`src/rtl/clk_div_pkg.sv`:
```
// ----------------------------------------------------------------------------
// clk_div_pkg
//   Shared types and helpers for the run-time clock divider controller.
//   - state_t    : controller FSM states
//   - *_DFLT     : default parameter values used by the interface and the top
//   - half_count : (n+1)/2 with one extra bit, so n = all-ones cannot overflow
// ----------------------------------------------------------------------------
package clk_div_pkg;

   typedef enum logic [1:0] {
      IDLE,
      RUN,
      PEND,
      STOP
   } state_t;

   localparam int unsigned W_DFLT       = 8;
   localparam int unsigned DEF_DIV_DFLT = 7;
   localparam int unsigned MIN_DIV_DFLT = 2;

   // Number of source cycles the posedge duty register stays high for divisor n.
   // Divisors up to 32 bits are supported; the result carries one extra bit.
   function automatic logic [32:0] half_count(input logic [31:0] n);
      return ({1'b0, n} + 33'd1) >> 1;
   endfunction

endpackage

```
`src/rtl/clk_div_sched_if.sv`:
```
// ----------------------------------------------------------------------------
// clk_div_sched_if
//   Control/status bundle between the config logic (master) and the divider
//   controller (slave).
//   en       master->slave  run request (level)
//   div_req  master->slave  divisor-change request (level, held until div_ack)
//   div_val  master->slave  requested divisor
//   div_ack  slave->master  one-cycle completion pulse
//   div_err  slave->master  one-cycle reject pulse, coincident with div_ack
//   busy     slave->master  accepted change waiting for a period boundary
//   cur_div  slave->master  divisor in effect
//   clk_out  slave->master  divided clock
// ----------------------------------------------------------------------------
interface clk_div_sched_if
   import clk_div_pkg::*;
#(
   parameter int unsigned W = W_DFLT
);
   logic         en;
   logic         div_req;
   logic [W-1:0] div_val;
   logic         div_ack;
   logic         div_err;
   logic         busy;
   logic [W-1:0] cur_div;
   logic         clk_out;

   modport master (
      output en, div_req, div_val,
      input  div_ack, div_err, busy, cur_div, clk_out
   );

   modport slave (
      input  en, div_req, div_val,
      output div_ack, div_err, busy, cur_div, clk_out
   );
endinterface

```
`src/rtl/clk_div_core.sv`:
```
// ----------------------------------------------------------------------------
// clk_div_core
//   50%-duty integer divider datapath.
//   clk_in   in   source clock
//   reset    in   asynchronous, active-high
//   run      in   1 = count, 0 = hold counter at 0 and force output low
//   div      in   divisor N (>= 2)
//   clk_out  out  divided clock
//   last     out  period boundary flag (cnt == N-1 while running)
//
//   p is registered from the current count, so it lags cnt by one cycle. n is
//   p re-timed on the falling edge; ANDing the two for odd N trims the high
//   phase by half a source cycle, giving exactly N/2 cycles high.
// ----------------------------------------------------------------------------
module clk_div_core
   import clk_div_pkg::*;
#(
   parameter int unsigned W = W_DFLT
) (
   input  logic         clk_in,
   input  logic         reset,
   input  logic         run,
   input  logic [W-1:0] div,
   output logic         clk_out,
   output logic         last
);

   logic [W-1:0] cnt_q, cnt_d;
   logic         p_q, p_d;
   logic         n_q;

   assign last = run && (cnt_q == div - W'(1));

   always_comb begin
      cnt_d = cnt_q + W'(1);
      if (!run || last) begin
         cnt_d = '0;
      end
      p_d = run && (33'(cnt_q) < half_count(32'(div)));
   end

   always_ff @(posedge clk_in or posedge reset) begin
      if (reset) begin
         cnt_q <= '0;
         p_q   <= 1'b0;
      end else begin
         cnt_q <= cnt_d;
         p_q   <= p_d;
      end
   end

   always_ff @(negedge clk_in or posedge reset) begin
      if (reset) begin
         n_q <= 1'b0;
      end else begin
         n_q <= p_q;
      end
   end

   // Divisor only changes at a boundary, where p and n are both low.
   assign clk_out = div[0] ? (p_q & n_q) : p_q;

endmodule

```
`src/rtl/clk_div_sched.sv`:
```
// ----------------------------------------------------------------------------
// clk_div_sched
//   Run-time controller for a glitch-free 50%-duty clock divider.
//   clk_in  in     source clock
//   reset   in     asynchronous, active-high
//   bus     slave  en / div_req / div_val in; div_ack / div_err / busy /
//                  cur_div / clk_out out (see clk_div_sched_if)
//
//   Start/stop and divisor changes take effect only on period boundaries.
//   Requests are sampled only while no ack is pulsing and nothing is pending.
//   Illegal divisors (< MIN_DIV) are acked with div_err the next cycle.
// ----------------------------------------------------------------------------
module clk_div_sched
   import clk_div_pkg::*;
#(
   parameter int unsigned W       = W_DFLT,
   parameter int unsigned DEF_DIV = DEF_DIV_DFLT,
   parameter int unsigned MIN_DIV = MIN_DIV_DFLT
) (
   input logic              clk_in,
   input logic              reset,
   clk_div_sched_if.slave   bus
);

   state_t       state_q, state_d;
   logic [W-1:0] cur_div_q, cur_div_d;
   logic [W-1:0] pend_div_q, pend_div_d;
   logic         ack_q, ack_d;
   logic         err_q, err_d;
   logic         run;
   logic         last;
   logic         sample;
   logic         legal;

   assign run    = (state_q != IDLE);
   assign sample = bus.div_req && !ack_q && (state_q != PEND);
   assign legal  = (bus.div_val >= W'(MIN_DIV));

   always_comb begin
      state_d    = state_q;
      cur_div_d  = cur_div_q;
      pend_div_d = pend_div_q;
      ack_d      = 1'b0;
      err_d      = 1'b0;

      if (sample && !legal) begin
         ack_d = 1'b1;
         err_d = 1'b1;
      end

      unique case (state_q)
         IDLE: begin
            // Applied immediately, so a coincident en=1 starts on the new divisor.
            if (sample && legal) begin
               cur_div_d = bus.div_val;
               ack_d     = 1'b1;
            end
            if (bus.en) begin
               state_d = RUN;
            end
         end
         RUN: begin
            if (sample && legal) begin
               pend_div_d = bus.div_val;
               state_d    = PEND;
            end else if (!bus.en) begin
               // Dropping en on the boundary cycle ends the run right there.
               state_d = last ? IDLE : STOP;
            end
         end
         PEND: begin
            if (last) begin
               cur_div_d = pend_div_q;
               ack_d     = 1'b1;
               // The period just ended, so a dropped en means stop now.
               state_d   = bus.en ? RUN : IDLE;
            end
         end
         STOP: begin
            if (sample && legal) begin
               pend_div_d = bus.div_val;
               state_d    = PEND;
            end else if (bus.en) begin
               state_d = RUN;
            end else if (last) begin
               state_d = IDLE;
            end
         end
         default: state_d = IDLE;
      endcase
   end

   always_ff @(posedge clk_in or posedge reset) begin
      if (reset) begin
         state_q    <= IDLE;
         cur_div_q  <= W'(DEF_DIV);
         pend_div_q <= W'(DEF_DIV);
         ack_q      <= 1'b0;
         err_q      <= 1'b0;
      end else begin
         state_q    <= state_d;
         cur_div_q  <= cur_div_d;
         pend_div_q <= pend_div_d;
         ack_q      <= ack_d;
         err_q      <= err_d;
      end
   end

   assign bus.div_ack = ack_q;
   assign bus.div_err = err_q;
   assign bus.busy    = (state_q == PEND);
   assign bus.cur_div = cur_div_q;

   clk_div_core #(
      .W (W)
   ) u_core (
      .clk_in  (clk_in),
      .reset   (reset),
      .run     (run),
      .div     (cur_div_q),
      .clk_out (bus.clk_out),
      .last    (last)
   );

endmodule

```
`src/flat_wrapper.sv`:
```
// flat-port wrapper written by rule: the top's interface ports become plain ports
module clk_div_sched_flat import clk_div_pkg::*;
#(
   parameter int unsigned W       = W_DFLT,
   parameter int unsigned DEF_DIV = DEF_DIV_DFLT,
   parameter int unsigned MIN_DIV = MIN_DIV_DFLT
)
  (clk_in, reset, bus_en, bus_div_req, bus_div_val, bus_div_ack, bus_div_err, bus_busy, bus_cur_div, bus_clk_out);
  clk_div_sched_if #(.W(W)) bus_i ();
  input logic clk_in;
  input logic reset;
  input wire logic [$bits(bus_i.en)-1:0] bus_en;
  input wire logic [$bits(bus_i.div_req)-1:0] bus_div_req;
  input wire logic [$bits(bus_i.div_val)-1:0] bus_div_val;
  output wire logic [$bits(bus_i.div_ack)-1:0] bus_div_ack;
  output wire logic [$bits(bus_i.div_err)-1:0] bus_div_err;
  output wire logic [$bits(bus_i.busy)-1:0] bus_busy;
  output wire logic [$bits(bus_i.cur_div)-1:0] bus_cur_div;
  output wire logic [$bits(bus_i.clk_out)-1:0] bus_clk_out;
  assign bus_i.en = bus_en;
  assign bus_i.div_req = bus_div_req;
  assign bus_i.div_val = bus_div_val;
  assign bus_div_ack = bus_i.div_ack;
  assign bus_div_err = bus_i.div_err;
  assign bus_busy = bus_i.busy;
  assign bus_cur_div = bus_i.cur_div;
  assign bus_clk_out = bus_i.clk_out;
  clk_div_sched #(.W(W), .DEF_DIV(DEF_DIV), .MIN_DIV(MIN_DIV)) u_core (.clk_in(clk_in), .reset(reset), .bus(bus_i));
endmodule
```
`config.mk`:
```
export PLATFORM = asap7
export DESIGN_NAME = clk_div_sched_flat
export DESIGN_NICKNAME = d
export VERILOG_FILES = /design/src/rtl/clk_div_pkg.sv /design/src/rtl/clk_div_sched_if.sv /design/src/rtl/clk_div_core.sv /design/src/rtl/clk_div_sched.sv /design/src/flat_wrapper.sv
export SDC_FILE = /design/constraint.sdc
export NUM_CORES = 1
export LEC_CHECK = 0
export BUFFER_PORTS_ARGS = -buffer_cell BUFx2_ASAP7_75t_R
export CAP_MARGIN = 40
export CORE_MARGIN = 1
export CORE_UTILIZATION = 55
export CORNER = TC
export CTS_BUF_LIST = BUFx8_ASAP7_75t_R BUFx16f_ASAP7_75t_R
export DETAILED_ROUTE_END_ITERATION = 10
export PLACE_DENSITY = 0.76
export SLEW_MARGIN = 20
export SYNTH_ARGS = -nofsm -noshare
export SYNTH_HDL_FRONTEND = slang
export SYNTH_SLANG_ARGS = --single-unit
```
`constraint.sdc`:
```
# times in ps, capacitances in fF
create_clock -name clk_in -period 500 [get_ports clk_in]
set_input_delay 25 -clock clk_in [delete_from_list [all_inputs] [get_ports clk_in]]
set_output_delay 25 -clock clk_in [all_outputs]
set_load 5 [all_outputs]
```
==> flow_summary_export.csv <==
group,metric,value,unit
placement,place_congestion,0.5333,
cts,clk_pin_slew_worst_paths,14,ps
synthesis,ys.flop_type,"DFFASRHQNx1",
power,peakVddDrop,2.442,mV
setup_path,crit_family,"flip-flops",
cts,postCtsSetupRepairBufs,0,
route,drt-m2-wl,193,µm
cts,cts_max_level,2,
setup_path,r2r-end,"u_core.bus.cur_div[6]$_DFFE_PP0P_",
route,drc,0,
die,rows,27,
cts,clockRootBuffer,"BUFx8",
placement,place_ws,127.2,ps
sta,maxSlewHeadroom,0.5417,
global_routing,use_m2,0.1752,
route,wl_per_cell,1.679,µm
synthesis,synth_area_leaders,"DFFASRHQNx1 38%, NAND2x1 5.8%, AO221x1 5.3%",
synthesis,synth_top_area_frac,0.3783,
route,route.m4.wl,43,µm
setup_path,rr_startpoint,"u_core.bus.cur_div[1]$_DFFE_PP1P_",
sta,rsz0062_at_grt,"false",
global_routing,grt_pass1_wl,898,µm
synthesis,synth_comb_area_leader,"simple AND/OR/NAND/NOR gates",
cts,cts_resized,0,
setup_path,end_kind,"output pin",
setup_path,critPathRequiredTime,475,ps
global_routing,gr-usage-all-layers,0.07967,
die,core-area,53.54,µm²
setup_path,reg2reg_depth,6,
layout,n_fill_cell,328,
layout,stdcell_count,312,
synthesis,syn_inst,211,
synthesis,yosys.area.top_type,"DFFASRHQNx1",
setup_path,crit_path_max_incr_delay,57,ps
die,die_width,9.393,µm
global_routing,grt_pass1_vias,1960,
route,first_pass_iters,4,
setup_path,setup.worst_path.class,"flip-flop to output pin",
die,start_util,0.5615,
synthesis,yosys.area_share.simple,0.2556,
route,vias,2047,
cts,cts.sinks,30,
global_routing,grt_max_degree,30,
cts,clockBufferDepth,2,
synthesis,synthDistinctLibCells,36,
synthesis,synth_xor_area_frac,0.08632,
setup_path,endpoint,"bus_clk_out",
route,route.m3.wl,268,µm
global_routing,use_m4,0.02655,
layout,antenna_cells,0,
sta,fin_skew,12.19,ps
setup_path,worstPathCellList,"AOI21x1, BUFx2",
sta,setup_viol,0,
placement,hpwl,390.9,µm
setup_path,start_kind,"flip-flop",
sta,worst_slack,64.05,ps
synthesis,syn_area,30.06,µm²
sta,tightest_slew,146.7,ps
setup_path,crit_fanout,1,
die,die_h,9.393,µm
route,drtAntennaViolNets,0,
synthesis,synthAdderAreaFrac,0.004365,
worst_hold_path,min_path_type,"primary input to flip-flop",
setup_path,r2r_slack,130,ps
global_routing,grt_overflow,0,
placement,portBuffers,23,
power,p_leak,22.41,nW
setup_path,cp_num_cells,2,
global_routing,busiest_layer,"M2",
setup_path,crit_slowest_cell,"DFFASRHQNx1",
die,dieArea,88.23,µm²
sta,finalMaxSlewViolations,0,
route,vias_per_cell,6.561,
layout,final_cell_mix,"30 x DFFASRHQNx1, 30 x TIEHIx1, 24 x BUFx2, 22 x INVx1, 20 x NAND2x1",
setup_path,cp-startpoint,"u_core.u_core.n_q$_DFF_NP0_",
sta,tns,0,ps
cts,clock_latency,58,ps
layout,drive_gt1_frac,0.3217,
power,powerDensity,13710,mW/mm²
synthesis,ys_ff_latch,30,
setup_path,cp.arrival,411,ps
synthesis,syn_avg_cell_area,0.1425,µm²
flow_run,drv_cap,0,
die,io_pins,24,
synthesis,yosysWarnings,1,
placement,dp_cells,303,
status,status,"finished, final reports clean",
layout,nNetsFinal,269,
global_routing,grt_use_m3,0.1581,
route,drtIter0Drc,29,
synthesis,synth_compound_area_frac,0.1925,
setup_path,crit_buf_inv,1,
cts,cts-buffers-inserted,5,
synthesis,ys_seq_area_frac,0.3783,
layout,syn_to_final_growth,14.89,%
synthesis,synthArstFlopShare,1.000,
sta,timing_hold_violations_final,0,
route,wl,524,µm
cts,cts_tree,"built",
[per-stage QoR]
| step | instance area, µm² | power [W] | util | hold WS, ps |
|---|---|---|---|---|
| global route | 34.54 | 0.0004919 | 0.6452 | 3.592 |
| detailed placement | 33.27 | 0.0004046 | 0.6215 | 48.82 |
| CTS | 34.54 | 0.0004745 | 0.6452 | 3.617 |
| finish | 34.54 | 0.0004736 | 0.6452 | 3.701 |
| global placement | 33.27 | 0.0004017 | 0.6215 | 48.41 |
| floorplan | 31.33 | 0.0003873 | - | 27.53 |
[flip-flops by register name, indices dropped and copies added (netlist names)]
name                 cells
u_core.bus.cur_div       8
u_core.pend_div_q        8
u_core.u_core.cnt_q      8
u_core.state_q           2
u_core.bus.div_ack       1
u_core.bus.div_err       1
u_core.u_core.n_q        1
u_core.u_core.p_q        1
[layout make-up]
type                    count  area (µm²)  area share
flip-flops and latches     30       11.37      0.3293
clock buffers               6       1.050     0.03039
tie cells                  30       1.312     0.03799
repair buffers             26       1.925     0.05572
inverters                  21      0.9185     0.02659
clock inverters             3      0.1895    0.005488
well taps                  54       1.575     0.04559
multi-input cells         142       16.20      0.4690
[how the worst min path moves through the flow]
stage                               from                                to  slack (ps)  cells past startpoint
after floorplan              bus_div_req      u_core.bus.div_err$_DFF_PP0_          28                      1
after global placement       bus_div_req      u_core.bus.div_err$_DFF_PP0_          48                      2
after detailed placement     bus_div_req      u_core.bus.div_err$_DFF_PP0_          49                      2
after CTS                 bus_div_val[0]  u_core.pend_div_q[0]$_DFFE_PP1P_           4                      2
after global routing      bus_div_val[5]  u_core.pend_div_q[5]$_DFFE_PP0P_           4                      2
final                     bus_div_val[0]  u_core.pend_div_q[0]$_DFFE_PP1P_           4                      2
[layer usage]
metal,vias to the layer above,part of all wire
M7,-,0
M6,0,0
M5,0,0.034
M4,19,0.082
M3,112,0.51
M2,1129,0.37
M1,787,-
[cell families after synthesis]
| family | Yosys count |
|---|---|
| buf+inv | 38 |
| xor+xnor | 16 |
| simple gates | 77 |
| other cells | 1 |
| flops | 30 |
| fa+ha+maj | 1 |
| compound gates | 48 |
[synth_stat cells, drive strengths merged, types with 3 or more instances]
master and instances:
DFFASRHQN 30, INV 22, NAND2 21, BUF 16, OA21 13, XNOR2 12, AO221 11, NOR2 11
OR3 11, OAI21 10, AND3 7, AND2 6, OR2 6, OR4 6, AO21 4, AO32 4
XOR2 4, AND5 3, NOR3 3
[power breakdown]
group / internal [W] / switching (W) / leakage, nW
Combinational: 0.000120 / 0.000118 / 15.6
Clock: 0.0000424 / 0.0000284 / 1.61
Sequential: 0.000109 / 0.0000552 / 5.17
[what timing repair did]
action | CTS | global route
endpoints found under the hold margin | 1 | 0
hold buffers | 1 | 0
setup endpoints to repair | 0 | 0
(Power assumes the default switching activity.)
